**config.mk**
```make
export PLATFORM = ihp-sg13g2
export DESIGN_NAME = scfifo_rd_stream
export DESIGN_NICKNAME = d
export VERILOG_FILES = /design/src/rtl/scfifo_rd_stream_pkg.sv /design/src/rtl/scfifo_rd_buf.sv /design/src/rtl/scfifo_rd_stream.sv
export SDC_FILE = /design/constraint.sdc
export NUM_CORES = 1
export LEC_CHECK = 0
export ABC_AREA = 1
export BUFFER_PORTS_ARGS = -buffer_cell sg13g2_buf_2
export CAP_MARGIN = 10
export CORE_MARGIN = 20
export CORE_UTILIZATION = 55
export DETAILED_ROUTE_END_ITERATION = 12
export GPL_ROUTABILITY_DRIVEN = 0
export PLACE_DENSITY = 0.8
export SYNTH_ARGS = -nofsm -noshare
export SYNTH_HDL_FRONTEND = slang
export SYNTH_SLANG_ARGS = --single-unit
```
**constraint.sdc**
```tcl
create_clock -name clock -period 1.7 [get_ports clock]
set_clock_uncertainty 0.2 [all_clocks]
set_input_delay 0.51 -clock clock [delete_from_list [all_inputs] [get_ports clock]]
set_output_delay 0.51 -clock clock [all_outputs]
set_load 0.02 [all_outputs]
```
**src/rtl/scfifo_rd_stream_pkg.sv**
```systemverilog
// scfifo_rd_stream_pkg: width helpers shared by the read-stream adapter and its buffer ring
package scfifo_rd_stream_pkg;

    // Pointer width for a ring of depth entries, never narrower than one bit.
    function automatic int ptr_bits(input int depth);
        return (depth > 2) ? $clog2(depth) : 1;
    endfunction

    // Occupancy width able to hold the values 0..depth.
    function automatic int cnt_bits(input int depth);
        return $clog2(depth + 1);
    endfunction

endpackage

```
**src/rtl/scfifo_rd_buf.sv**
```systemverilog
// scfifo_rd_buf: bufdepth-entry register ring that absorbs the words returned by the FIFO.
//   clock, aclr (async, active-high), sclr (sync clear of pointers and count)
//   push/push_dat : store push_dat at the write pointer
//   pop           : advance the read pointer (caller guarantees count != 0)
//   head          : data register at the read pointer
//   count         : current occupancy
module scfifo_rd_buf
    import scfifo_rd_stream_pkg::*;
#(
    parameter int width    = 8,
    parameter int bufdepth = 3
) (
    input  logic                            clock,
    input  logic                            aclr,
    input  logic                            sclr,
    input  logic                            push,
    input  logic [width-1:0]                push_dat,
    input  logic                            pop,
    output logic [width-1:0]                head,
    output logic [cnt_bits(bufdepth)-1:0]   count
);
    localparam int ptrw = ptr_bits(bufdepth);
    localparam int cntw = cnt_bits(bufdepth);
    localparam logic [ptrw-1:0] last = ptrw'(bufdepth - 1);

    logic [ptrw-1:0]  wptr, rptr;
    logic [width-1:0] mem [bufdepth];

    always_ff @(posedge clock or posedge aclr) begin
        if (aclr) begin
            wptr  <= '0;
            rptr  <= '0;
            count <= '0;
            for (int i = 0; i < bufdepth; i++) mem[i] <= '0;
        end else if (sclr) begin
            // data registers keep their contents; only the bookkeeping is cleared
            wptr  <= '0;
            rptr  <= '0;
            count <= '0;
        end else begin
            if (push) begin
                mem[wptr] <= push_dat;
                wptr      <= (wptr == last) ? '0 : wptr + ptrw'(1);
            end
            if (pop) rptr <= (rptr == last) ? '0 : rptr + ptrw'(1);
            count <= count + cntw'(push) - cntw'(pop);
        end
    end

    assign head = mem[rptr];

endmodule

```
**src/rtl/scfifo_rd_stream.sv**
```systemverilog
// scfifo_rd_stream: turns the read port of a normal-mode scfifo into a valid/ready stream.
//   clock, aclr (async, active-high), sclr (sync clear)
//   fifo_rdreq/fifo_q/fifo_empty : FIFO read port, q valid the cycle after rdreq
//   src_dat/src_val/src_rdy      : output stream
//   bufused                      : words currently held in the output buffer
module scfifo_rd_stream
    import scfifo_rd_stream_pkg::*;
#(
    parameter int width    = 8,
    parameter int bufdepth = 3
) (
    input  logic                            clock,
    input  logic                            aclr,
    input  logic                            sclr,
    output logic                            fifo_rdreq,
    input  logic [width-1:0]                fifo_q,
    input  logic                            fifo_empty,
    output logic [width-1:0]                src_dat,
    output logic                            src_val,
    input  logic                            src_rdy,
    output logic [cnt_bits(bufdepth)-1:0]   bufused
);
    localparam int cntw = cnt_bits(bufdepth);

    logic            inflight;
    logic [cntw-1:0] cnt;
    logic [cntw:0]   pending;

    // Reserve a slot for every word already requested so the ring can never overflow;
    // src_rdy is deliberately not part of this decision.
    assign pending    = {1'b0, cnt} + {{cntw{1'b0}}, inflight};
    assign fifo_rdreq = ~aclr & ~sclr & ~fifo_empty & (pending < (cntw + 1)'(bufdepth));

    // rdreq is already forced low during sclr, so inflight clears on that edge too
    always_ff @(posedge clock or posedge aclr) begin
        if (aclr) inflight <= 1'b0;
        else      inflight <= fifo_rdreq;
    end

    assign src_val = (cnt != '0);
    assign bufused = cnt;

    scfifo_rd_buf #(.width(width), .bufdepth(bufdepth)) u_buf (
        .clock    (clock),
        .aclr     (aclr),
        .sclr     (sclr),
        .push     (inflight),
        .push_dat (fifo_q),
        .pop      (src_val & src_rdy),
        .head     (src_dat),
        .count    (cnt)
    );

endmodule
```
==> Word-level counts from Yosys, hierarchy flattened <==
Cells that the tools add are included.
{ "totals": {"ff_bits": 31, "out_inout_bits": 12, "elab_cells": 45} }
{ "classes": {"add_sub_neg": 5, "magnitude_cmp": 4, "eq_ne": 2, "n_mux": 13, "n_bitwise": 9, "reduce_logical": 5} }
{ "ops": {"columns": ["operator", "count"], "rows": [
  ["bitwise mux 24 bit", 1],
  ["two-way mux 8 bit", 3],
  ["binary-select mux 8 bit (select 2 bit)", 1],
  ["demux 8 bit (select 2 bit)", 1],
  ["two-way mux 2 bit", 7],
  [">= comparator 3 bit, second input constant", 2],
  ["NOT 2 -> 3 bit", 2],
  ["nonzero test 2 bit", 3],
  ["adder 2 x 1 -> 2 bit, second input constant", 2],
  ["bitwise AND 1 bit", 4],
  ["== test 2 bit, second input constant", 2],
  ["adder 2 x 1 -> 3 bit", 1],
  ["less-than comparator 3 x 1 -> 1 bit, second input constant", 1],
  ["less-than comparator 3 x 2 -> 1 bit, second input constant", 1],
  ["NOT 1 bit", 3],
  ["adder 2 x 1 -> 2 bit", 1],
  ["AND reduction 2 bit", 1],
  ["subtractor 2 x 1 -> 2 bit", 1],
  ["logical AND 1 bit", 1]
]} }

==> Logic depth before layout (Yosys ltp) <==
Gate-level depths: netlist of run 1.
{ "logic_depth": {"ltp_word": 6, "depth_mapped": 7} }

==> By module <==
Synthesis of run 1 repeated with hierarchy kept, for this count alone.
{ "hier_totals": {"hier_cells": 181, "area_unflattened_um2": 2866.8} }
{ "by_module_without_submodules": {"columns": ["module", "instances", "cells_per_inst", "area_per_inst_um2", "seq_area_each_um2"], "rows": [
  ["scfifo_rd_buf", 1, 171, 2739.7, 1469.7],
  ["scfifo_rd_stream", 1, 10, 127.0, 49.0]
]} }

==> Worst setup path after synthesis of run 1 <==
OpenSTA, ideal clock, no wires.
{ "synth_path": {"kind": "in2out", "from": "in sclr", "to": "out fifo_rdreq", "arrival_time_ns": 0.863, "t_required_ns": 0.990, "slack_ns": 0.127, "cell_stages": 1, "cell_sequence": "nor4_1"} }
{ "synth_between": {"elab_chain_cells": 4} }
{ "synth_lines": {"columns": ["element", "line", "text"], "rows": [
  ["from (decl)", "scfifo_rd_stream.sv:14", "input logic sclr,"],
  ["NOT 1 bit (no source line)", null, null],
  ["bitwise AND 1 bit (3 in series)", "scfifo_rd_stream.sv:32", "assign fifo_rdreq = ~aclr & ~sclr & ~fifo_empty & (pending < (cntw + 1)'(bufdepth));"],
  ["to (decl)", "scfifo_rd_stream.sv:15", "output logic fifo_rdreq,"]
]} }
No other way between the ends.

==> Worst setup path after layout of run 1 <==
{ "layout_path": {"from": "reg u_buf.rptr[0]", "to": "out src_dat[5]"} }
{ "layout_between": {"elab_chain_cells": 4} }
{ "layout_lines": {"columns": ["element", "line", "text"], "rows": [
  ["from (decl)", "scfifo_rd_buf.sv:26", "logic [ptrw-1:0] wptr, rptr;"],
  ["from (signal assigned)", "scfifo_rd_buf.sv:45", "if (pop) rptr <= (rptr == last) ? '0 : rptr + ptrw'(1);"],
  ["NOT 2 -> 3 bit (implied by the code)", "scfifo_rd_buf.sv:50", "assign head = mem[rptr];"],
  ["binary-select mux 8 bit (select 2 bit)", "scfifo_rd_buf.sv:50", null],
  ["two-way mux 8 bit (implied by the code) (2 in series)", "scfifo_rd_buf.sv:50", null],
  ["to (decl)", "scfifo_rd_stream.sv:18", "output logic [width-1:0] src_dat,"]
]} }
No other way between the ends. The select of a mux whose other input is x is not followed.

==> impl_summary.md, run 1 <==
Clocking
The H-tree was split into 3 levels. No sink is reached through more buffers than the 2 on the longest clock path. The TritonCTS buffer count is 9.

The clock tree from TritonCTS is built. The root buffer cell is sg13g2_buf_4. The clock reaches the later pin of the worst-skew pair after 220 ps. Hold repair after CTS inserted 0 buffers. The sink count of the clock tree is 31. After clock tree synthesis, the clock-pin slew on the worst setup and hold paths is 40 ps.

Detailed routing
The Metal4 wire length is 94 um. After detailed routing, the average wire length per cell comes to 21.7 um. The post-detailed-route DRC marker count is 0. After detailed routing, the wire length on Metal2 is 2610 um. The detailed router finished its first iteration with 52 violations. The Metal3 wire length is 2190 um.

The number of detailed-route iterations in the first pass is 4. The post-detailed-route via-to-cell ratio is 5.73. The detailed router placed 1,289 vias in this run.

The count of nets left with antenna violations after detail routing is 0. Summed over all layers, the routed wires come to 4890 um.

Timing
Static timing analysis puts the maximum clock frequency at 0.620 GHz. The setup-violating endpoint count in the final report is 0. The pin slew with the least headroom to its limit is 235 ps. The max-fanout violation count came to 0. The worst relative slew slack is 90.6%. The final hold violation count is 0. The worst path uses 94.9% of the clock period. After layout, the worst setup slack is 86.2 ps. The shortest clock period the worst path allows after layout is 1610 ps. The accumulated negative setup slack is 0 ps. The number of pins with negative max-slew slack in the final report is 0.

Finish
The area occupied by multi-input gates is 962 um2. The area added between synthesis and finish is 16.5%. The final layout net count is 239. Of the cells placed in the final design, the portion with a size suffix greater than 1 is 21.3%. Fill cells in the final layout number 246. The number of antenna diodes in the final layout is 0. Summing all flip-flop and latch instances after layout gives 1520 um2.

Outcome
The flow ran to the end, and the final reports show no timing, DRC or antenna violations.

Synthesis
Counting flops and latches in the post-synthesis netlist gives 31. Sequential elements use 55.2% of the synthesized area. Counting distinct cell types in the post-synthesis netlist gives 16. The post-synthesis instance area is 2750 um2.

The number of warnings issued by yosys is 1. The average footprint of a synthesized cell is 15.7 um2. Sorting the synthesized cells by area gives the leading types as sg13g2_dfrbpq_1, sg13g2_o21ai_1, sg13g2_nand2_1. The number of nets handed over by synthesis was 188. Counting every instance in the synthesized netlist gives 175. The largest total area in the synthesized netlist belongs to sg13g2_dfrbpq_1. The synthesized design devotes to its leading area cell type 55.2% of total area.

Floorplan
In this run the horizontal extent of the chip is 111 um. The die covers 12,300 um2. The number of core rows is 18. Once the floorplan was initialized, standard cells occupied 57.3% of the core.

The floorplan core area is 4800 um2. The number of top-level pins is 25. The tapcell count is 0. In this run the vertical extent of the chip is 111 um.

Global routing
The number of global-route vias before repair came to 1,238. The wire length of the first global-routing pass is 7810 um. The number of antenna violations at the first check in global routing is 0.

The total congestion overflow after global routing is 0. The largest net degree at the start of global routing is 9. The global router's overall resource usage is 5.87%.

Placement
Port buffering added 24 buffers. The setup slack at placement is 52.1 ps. The HPWL after detailed placement is 3690 um.

Critical path
The class of the most critical setup path is reg -> out. STA classifies the critical path endpoint as an output pin. The signal arrival time at the worst endpoint is 900 ps.

The cell type of the slowest stage on the worst timing path is sg13g2_dfrbpq_1. At the worst endpoint, the required time is 990 ps. The buffering stage count on the worst path with inverters included is 3. The category of the worst setup path launch point is a flop.

Grouping stages by cell kind, the critical path spends the most delay in buffers and inverters. The setup check on the worst reg-to-reg path leaves a slack of 490 ps. The maximum fanout along the worst path is 5. The critical path goes through buf_8, buf_4, nand2b_1, nand3_1, o21ai_1, buf_2. The delay of the slowest critical-path stage is 200 ps.

Pwr
The maximum ir drop on the vdd rail is 0.00694 V. Dividing total power by cell area gives a power density of 518 nW/um2. The total leakage power is 117 nW.

Job
The max capacitance violation total is 0.

Hold path
The tightest min-delay check is of the reg -> reg type.
[area by class of cell]
class / count / area share (%)
Multi-Input combinational cell: 111 / 30.0
Clock inverter: 1 / 0.170
Clock buffer: 9 / 4.08
Inverter: 26 / 4.87
Sequential cell: 31 / 47.4
Timing Repair Buffer: 47 / 13.5
[layer usage]
layer   global-route usage, %  vias to the layer above  part of all wire, %
Metal4                      0                        0                  1.9
Metal5                      0                        -                    0
Metal3                   9.33                       21                   45
Metal2                   14.9                      579                   53
Metal1                      -                      689                    -
[cells by family (layout without fill, tap and decap cells)]
group           count (synthesis)  after routing  synth area share [%]
compound gates                 39             39                  12.9
buf+inv                        33             83                  10.2
flops                          31             31                  55.2
simple gates                   72             72                  21.7
[flip-flops by register name, summed over array words and instances, names as in the netlist]
name,flops
u_buf.wptr,2
u_buf.mem,24
u_buf.count,2
u_buf.rptr,2
inflight,1
[worst register-to-register path, stage by stage, from the launching register on]
cell             delay [ps]
sg13g2_dfrbpq_1         260
sg13g2_inv_4             50
sg13g2_nor2_2            60
sg13g2_nand3_1          190
sg13g2_buf_1            190
sg13g2_o21ai_1          120
[Yosys cell counts]
| cell | number |
|---|---|
| sg13g2_o21ai_1 | 36 |
| sg13g2_a21oi_1 | 3 |
| sg13g2_nand2_1 | 34 |
| sg13g2_nor4_1 | 1 |
| sg13g2_dfrbpq_1 | 31 |
| sg13g2_nor2_1 | 3 |
| sg13g2_nand2_2 | 2 |
| sg13g2_buf_4 | 6 |
| sg13g2_nand4_1 | 1 |
| sg13g2_nor2_2 | 2 |
| sg13g2_nand3_1 | 13 |
| sg13g2_nand2b_1 | 16 |
| sg13g2_inv_1 | 24 |
| sg13g2_inv_4 | 1 |
| sg13g2_inv_2 | 1 |
| sg13g2_buf_16 | 1 |
[through the flow]
stage	power, W	util, %	instances	hold slack, ps	cell area [um2]
floorplan	0.00123	-	175	65.2	2750
global placement	0.00129	62.2	212	76.0	2990
detailed placement	0.00130	62.2	212	80.1	2990
CTS	0.00166	65.2	222	91.8	3130
global route	0.00172	66.7	225	102	3200
finish	0.00166	66.7	225	90.9	3200
[layout by cell type (no fill, tap or decap)]
cell type / count
sg13g2_nand4_1: 1
sg13g2_buf_4: 13
sg13g2_inv_4: 2
sg13g2_o21ai_1: 36
sg13g2_buf_8: 1
sg13g2_nor2_2: 2
sg13g2_nor4_2: 1
sg13g2_buf_1: 17
sg13g2_nand3_1: 13
sg13g2_dfrbpq_1: 31
sg13g2_inv_2: 2
sg13g2_nand2b_1: 16
sg13g2_nor2_1: 3
sg13g2_inv_1: 23
sg13g2_nand2_1: 34
sg13g2_nand2_2: 2
sg13g2_buf_2: 25
sg13g2_a21oi_1: 3
[worst paths after layout]
path,startpoint,end,cells after the start
worst max-delay path,u_buf.rptr[0],src_dat[5],6
worst min-delay path,u_buf.mem[14],u_buf.mem[14],2
worst max register to register,inflight,u_buf.mem[2],5
worst min register to register,u_buf.mem[14],u_buf.mem[14],2
max in group asynchronous,aclr,u_buf.mem[1],4
min in group asynchronous,aclr,inflight,2
[power by group]
part / total [W] / switching, W / internal (W)
Clock: 0.000364 / 0.000169 / 0.000195
Sequential: 0.00110 / 0.0000226 / 0.00108
Combinational: 0.000194 / 0.000107 / 0.0000876
Total: 0.00166 / 0.000298 / 0.00136
[what timing repair did]
item | CTS | global route
setup buffers | 0 | 3
pin swaps | 0 | 1
gates resized for setup | 2 | 9
endpoints found under the setup margin | 5 | 9
Note: power is estimated with default switching activity, not from simulation.
==> inputs of run 2 (changes only) <==
--- a/config.mk
+++ b/config.mk
@@ -8,11 +8,11 @@
 export ABC_AREA = 1
 export BUFFER_PORTS_ARGS = -buffer_cell sg13g2_buf_2
 export CAP_MARGIN = 10
-export CORE_MARGIN = 20
 export CORE_UTILIZATION = 55
 export DETAILED_ROUTE_END_ITERATION = 12
 export GPL_ROUTABILITY_DRIVEN = 0
 export PLACE_DENSITY = 0.8
+export SETUP_SLACK_MARGIN = 0.15
 export SYNTH_ARGS = -nofsm -noshare
 export SYNTH_HDL_FRONTEND = slang
 export SYNTH_SLANG_ARGS = --single-unit
==> impl_summary.md, run 2 (synthesis gave the netlist of run 1 again) <==
Detailed routing
After the first detailed-routing iteration, the DRC count stood at 89. The post-detailed-route DRC marker count is 0. Dividing the detail-routed wire length by the instance count gives 22.6 um.

The post-detailed-route via-to-cell ratio is 5.81. The number of detailed-route iterations in the first pass is 4. Wires add up to 5110 um.

The count of nets left with antenna violations after detail routing is 0. Summing over every cut layer, the via total after detailed routing is 1,314.

Pwr
In this run, the clock network consumes 21.5% of the power. After layout, the design draws a total of 0.00166 W. Net switching is 17.7% of the power. The total leakage power is 113 nW.

The analysis attributes to net switching a power of 0.000295 W. Combinational logic is responsible for 12.3% of the overall power. For this design the ratio of total power to cell area is 505 nW/um2.

The sequential share of power is 66.2%. The internal power is 0.00137 W. IR analysis of the VDD net gives a maximum drop of 0.00454 V.

Clocking
The TritonCTS buffer count is 9. The insertion delay of the later-clocked pin in the worst-skew pair is 210 ps. After clock tree synthesis, the clock-pin slew on the worst setup and hold paths is 40 ps.

The clock tree from TritonCTS is built. The post-cts hold buffer count is 0. The root buffer cell is sg13g2_buf_4.

The H-tree depth reported by CTS is 3. The clock passes through at most 2 buffers. CTS saw 31 sinks.

Timing
Based on the critical path, the design can be clocked at up to 0.626 GHz. After layout, the minimum clock period comes to 1600 ps. The final hold violation count is 0.

The number of pins with negative max-slew slack in the final report is 0. After layout, the worst path uses 93.9% of the clock period. The final worst setup slack is 103 ps.

Measured against its own limit, the worst slew margin works out to 90.0%. Setup total negative slack on the finished layout was measured at 0 ps. The setup-violating endpoint count in the final report is 0. Setup repair after global routing could not meet its margin everywhere. The pin slew with the least headroom to its limit is 252 ps. The max-fanout violation count was 0.

Floorplan
The floorplan step set the die height to 106 um. For this configuration, the core starts out at a cell density of 57.7%. 25 I/O pins were placed.

The number of core rows is 18. The tapcell count is 0. The floorplan step defined a core boundary enclosing 4770 um2. In this run the horizontal extent of the chip is 106 um.

The die covers 11,200 um2.

Critical path
The type of destination of the critical path is an output pin. Together, buffers and inverters on the worst path number 3. The kind of cell with the highest combined delay along the critical path is buffers and inverters. The worst reg-to-reg path cell count is 5. The maximum fanout along the worst path is 6. Traced cell by cell, the critical path runs through inv_4, nand2_2, buf_8, o21ai_1, buf_2. STA puts the critical path data required time at 990 ps. For the worst setup path, the data arrival time is 890 ps. For this design, the slowest cell found on the critical path is sg13g2_dfrbpq_2. The category of the worst setup path launch point is a flop. The class of the most critical setup path is reg -> out.

The setup check on the worst reg-to-reg path leaves a slack of 520 ps. The delay of the slowest critical-path stage is 210 ps. The critical path depth in cells is 5.

Finish
For this run, the number of standard cells in the final layout without fillers is 226. The total inserted antenna cells is 0. The register name with the most flops is u_buf.mem.

The net count of the finished layout is 240. Leaving out fill and tap cells, the most frequent cells in the layout are sg13g2_o21ai_1, sg13g2_nand2_1, sg13g2_dfrbpq_1. Leaving out fill and tap cells, the most frequent cell in the layout is sg13g2_o21ai_1. The register with the most flip-flops in the layout has 24 of them. Relative to the synthesized area, the layout overhead comes to 19.7%. The share of final-layout standard cells stronger than drive strength 1 is 22.6%.

Hold path
The classification of the worst-slack hold path is reg -> reg. Counting instances, the worst hold path has a depth of 2.

Global routing
For this run, the total global-route usage over all layers was measured as 6.86%. The number of antenna violations at the first check in global routing is 0. The fraction of Metal2 tracks used by global routing is 18.3%.

The layer carrying the most global-route usage is Metal2. The wire length of the first global-routing pass is 8210 um. The global routing usage on Metal3 is 9.87%. The largest net degree at the start of global routing is 9.

The number of global-route vias before repair is 1,375. Global routing consumed, on the Metal4 layer, 0.440% of the routing resources. For this run the aggregate overflow at the end of global routing stands at 0.

Job
Max-cap violations in this run came to 0.

Placement
OpenSTA, run right after detailed placement, puts the worst setup slack at 88.7 ps. The total of buffers placed on input and output ports is 24. The detailed-placement wirelength estimate is 3700 um. The instance count after placement with tap cells included is 207.

Outcome
The run finished with clean final reports.
[run 2: cell types whose count changed in the layout (fill, tap and decap cells not counted), moves of 2 or more]
cell,change
sg13g2_buf_1,+2
sg13g2_buf_16,+2
sg13g2_buf_4,-3
sg13g2_dfrbpq_1,-3
sg13g2_dfrbpq_2,+3
[run 2: power groups by stage]
stage	clock network [W]	logic, W	registers, W
floorplan	0	0.000126	0.00110
global placement	0	0.000184	0.00111
detailed placement	0	0.000191	0.00111
CTS	0.000365	0.000204	0.00110
global route	0.000396	0.000224	0.00111
finish	0.000357	0.000204	0.00110
[run 2: per-stage QoR]
step | hold slack (ps) | instance area [um2] | utilization (%)
after detailed placement | 80.3 | 2960 | 62.0
after floorplan | 65.2 | 2760 | -
after CTS | 91.3 | 3270 | 68.6
after global placement | 75.6 | 2960 | 62.0
final | 88.7 | 3290 | 69.0
after global routing | 103 | 3290 | 69.0
[run 2: layout make-up]
type                    count  area (um2)
clock buffers               9         131
clock inverters             1        5.44
fillers                   227        1480
inverters                  26         161
multi-input cells         111         962
flip-flops and latches     31        1520
repair buffers             48         508
[run 2: timing repair]
action	4_1_cts	5_1_grt
setup endpoints to repair	9	9
gates cloned	0	0
hold endpoints to repair	0	0
pin swaps	3	2
gates resized for setup	15	2
setup buffers	7	2
[run 2: layer usage]
metal   wire [um]  part of all wire (%)
Metal2       2750                    54
Metal3       2120                    42
Metal4        208                   4.1
Metal5         31                  0.61
[run 2: worst paths after layout]
check / start / end
setup / recovery: u_buf.rptr[0] / src_dat[7]
hold / removal: u_buf.mem[8] / u_buf.mem[8]
setup reg to reg: inflight / u_buf.mem[2]
hold reg to reg: u_buf.mem[8] / u_buf.mem[8]
max in group asynchronous: aclr / u_buf.mem[0]
min in group asynchronous: aclr / u_buf.rptr[1]
[run 2: worst reg2reg max path: stages, from the launching register on]
cell and delay, ps:
sg13g2_dfrbpq_2 230, sg13g2_inv_4 40, sg13g2_nor2_2 60, sg13g2_nand3_1 230
sg13g2_buf_1 180, sg13g2_o21ai_1 110
==> inputs of run 3 (changes only) <==
--- a/config.mk
+++ b/config.mk
@@ -10,7 +10,7 @@
 export CAP_MARGIN = 10
 export CORE_UTILIZATION = 55
 export DETAILED_ROUTE_END_ITERATION = 12
-export GPL_ROUTABILITY_DRIVEN = 0
+export GPL_ROUTABILITY_DRIVEN = 1
 export PLACE_DENSITY = 0.8
 export SETUP_SLACK_MARGIN = 0.15
 export SYNTH_ARGS = -nofsm -noshare
==> constraint.sdc (replaced) <==
create_clock -name clock -period 1.7 [get_ports clock]
set_clock_uncertainty 0.2 [all_clocks]
set_input_delay 0.51 -clock clock [delete_from_list [all_inputs] [get_ports clock]]
set_output_delay 0.51 -clock clock [all_outputs]
set_load 0.1 [all_outputs]
==> impl_summary.md, run 3 (synthesis gave the netlist of run 1 again) <==
Floorplan
The area of the die is 11,200 um2. The width of the die is 106 um. The design received a total of 0 well taps at floorplan. The floorplan core area is 4770 um2. The number of core rows is 18. For this configuration, the core starts out at a cell density of 57.7%. The die is 106 um tall. The number of top-level pins is 25.

Detailed routing
After detailed routing, the number of vias per cell comes to 5.85. The Metal4 wire length is 282 um. The first-iteration detailed-routing DRC count is 74. The Metal3 wire length is 2060 um. The routed wire length is 5280 um. The detailed router placed 1,374 vias in this run. The first detailed-routing pass ran for 4 iterations. After detailed routing, the average wire length per cell comes to 22.4 um. The detailed-routing wirelength on Metal2 is 2930 um. Once detail routing completed, the nets flagged for antenna violations numbered 0.

The post-detailed-route DRC marker count is 0.

Hold path
Along the worst hold path, the cell count comes to 2. The classification of the worst-slack hold path is reg -> reg.

Critical path
The worst path required time is 990 ps. For this run, the slowest stage of the critical path takes 220 ps. The worst reg-to-reg path cell count is 6. The most prevalent standard cell on the critical path is sg13g2_buf_16.

Walking the worst path, the cells encountered are buf_16, nor4_2, buf_16. The maximum fanout along the worst path is 2. The signal arrival time at the worst endpoint is 940 ps.

STA classifies the critical path endpoint as an output pin. The category of the worst setup path launch point is an input pin. The slowest stage of the critical path is the sg13g2_nor4_2 cell. The class of the most critical setup path is in -> out.

Timing
The worst relative slew slack is 91.1%. Setup repair after global routing could not meet its margin everywhere. The final hold violation count came to 0. Of the available clock period, the critical path in the final layout requires 97.2%. The accumulated negative setup slack is 0 ps. The number of pins with negative max-slew slack in the final report is 0.

For this run, the top clock speed supported by timing is 0.605 GHz. After layout, the minimum clock period comes to 1650 ps. At the pin with the least slew margin, the transition time is 223 ps.

Setup violations remaining at the end of the flow were counted as 0. The max-fanout violation count is 0.

Finish
The area growth from synthesis to layout is 28.8%. The net count of the finished layout is 244. The post-route netlist has 25.1% of its cells at a drive strength greater than 1. The most frequent standard cell in the layout excluding fill and tap cells is sg13g2_o21ai_1.

The register with the most flip-flops in the layout has 24 of them. In the layout the commonest cells are sg13g2_o21ai_1, sg13g2_nand2_1, sg13g2_dfrbpq_1. The filler cell count in the final layout is 217. Summing all multi-input logic gate instances after layout gives 971 um2.

The area of all placed cells without fillers is 3540 um2. The total inserted antenna cells is 0. Ranked by flip-flop count, first place goes to u_buf.mem. The combined flip-flop and latch cell area is 1530 um2.

Global routing
The largest net degree at the start of global routing is 9. The global router's overall resource usage is 6.74%. The total congestion overflow after global routing is 0. The first global-routing pass estimated 8120 um of wire.

The number of antenna violations at the first check in global routing is 0. The number of global-route vias before repair is 1,284.

Pwr
The sequential share of power is 57.7%. The analysis attributes to net switching a power of 0.000445 W. The total leakage power is 104 nW.

The net switching fraction of the power is 23.3%. Cell internal power was estimated by the tool at 0.00146 W. The share of total power in combinational logic is 21.0%. IR analysis of the VDD net gives a maximum drop of 0.00699 V. The total chip power is 0.00191 W. The power per standard cell area is 539 nW/um2.

The clock network is responsible for 21.3% of the overall power.

Clocking
The H-tree generated during clock tree synthesis spans 3 levels. The cell sitting at the root of the clock tree is a sg13g2_buf_4. The worst-case clock buffer depth is 2. The insertion delay of the later-clocked pin in the worst-skew pair is 210 ps. The sink count of the clock tree is 31.

The clock-pin slew on the worst setup and hold paths is 40 ps. The TritonCTS buffer count is 9. The clock tree from TritonCTS is built.

Placement
The global placer's final weighted congestion is 0.473. The detailed-placement wirelength estimate is 3610 um. After detailed placement, the total cell area comes to 3140 um2.

The count of buffers added on input and output ports is 24.

Outcome
The run finished with clean final reports.

Job
Across the run, the number of max-cap violations was 0.
-- run 3: cell count changes in the layout (fill, tap and decap cells not counted), sizes merged --
cell  before  now
buf       57   66
-- run 3: metal layers --
layer	share of wire, %	vias up	track usage [%]
Metal1	-	701	-
Metal2	56	613	18.5
Metal3	39	60	9.57
Metal4	5.3	0	0
Metal5	0	-	0
-- run 3: final cells by class --
type	count	area share, %
multi-input combinational	111	27.4
timing repair buffer	52	19.9
clock buffer	14	4.71
sequential	31	43.1
inverter	26	4.71
clock inverter	1	0.154
-- run 3: repair_timing --
action	in CTS	in global routing
hold buffers	0	0
gates resized for setup	13	6
endpoints found under the setup margin	9	9
setup buffers	4	10
hold endpoints to repair	0	0
pin swaps	3	4
-- run 3: per-stage QoR --
step           util, %  hold WS, ps  setup slack, ps  instances
2_1_floorplan        -         65.2             -222        175
3_3_place_gp      65.8         75.2             39.5        206
3_5_place_dp      65.8         79.1             32.0        206
4_1_cts           71.8         90.5             42.7        225
5_1_grt           74.3          107            -13.2        235
6_report          74.3         92.0             48.3        235
-- run 3: critical path, delay by kind of cell --
kind	cells	cell delay, ps
buf+inv	2	210
simple gates	1	220
-- run 3: power groups by stage --
stage / Combinational, W / Clock (W) / Sequential, W
2_1_floorplan: 0.000250 / 0 / 0.00111
3_3_place_gp: 0.000380 / 0 / 0.00111
3_5_place_dp: 0.000387 / 0 / 0.00111
4_1_cts: 0.000395 / 0.000410 / 0.00110
5_1_grt: 0.000419 / 0.000447 / 0.00111
6_report: 0.000400 / 0.000406 / 0.00110
-- run 3: worst paths after layout --
check | from | endpoint | slack, ps
worst max-delay path | fifo_empty | fifo_rdreq | 50
worst min-delay path | u_buf.mem[4] | u_buf.mem[4] | 90
worst max register to register | inflight | u_buf.mem[3] | 550
worst min register to register | u_buf.mem[4] | u_buf.mem[4] | 90
max in group asynchronous | aclr | u_buf.mem[5] | 540
min in group asynchronous | aclr | u_buf.mem[0] | 470
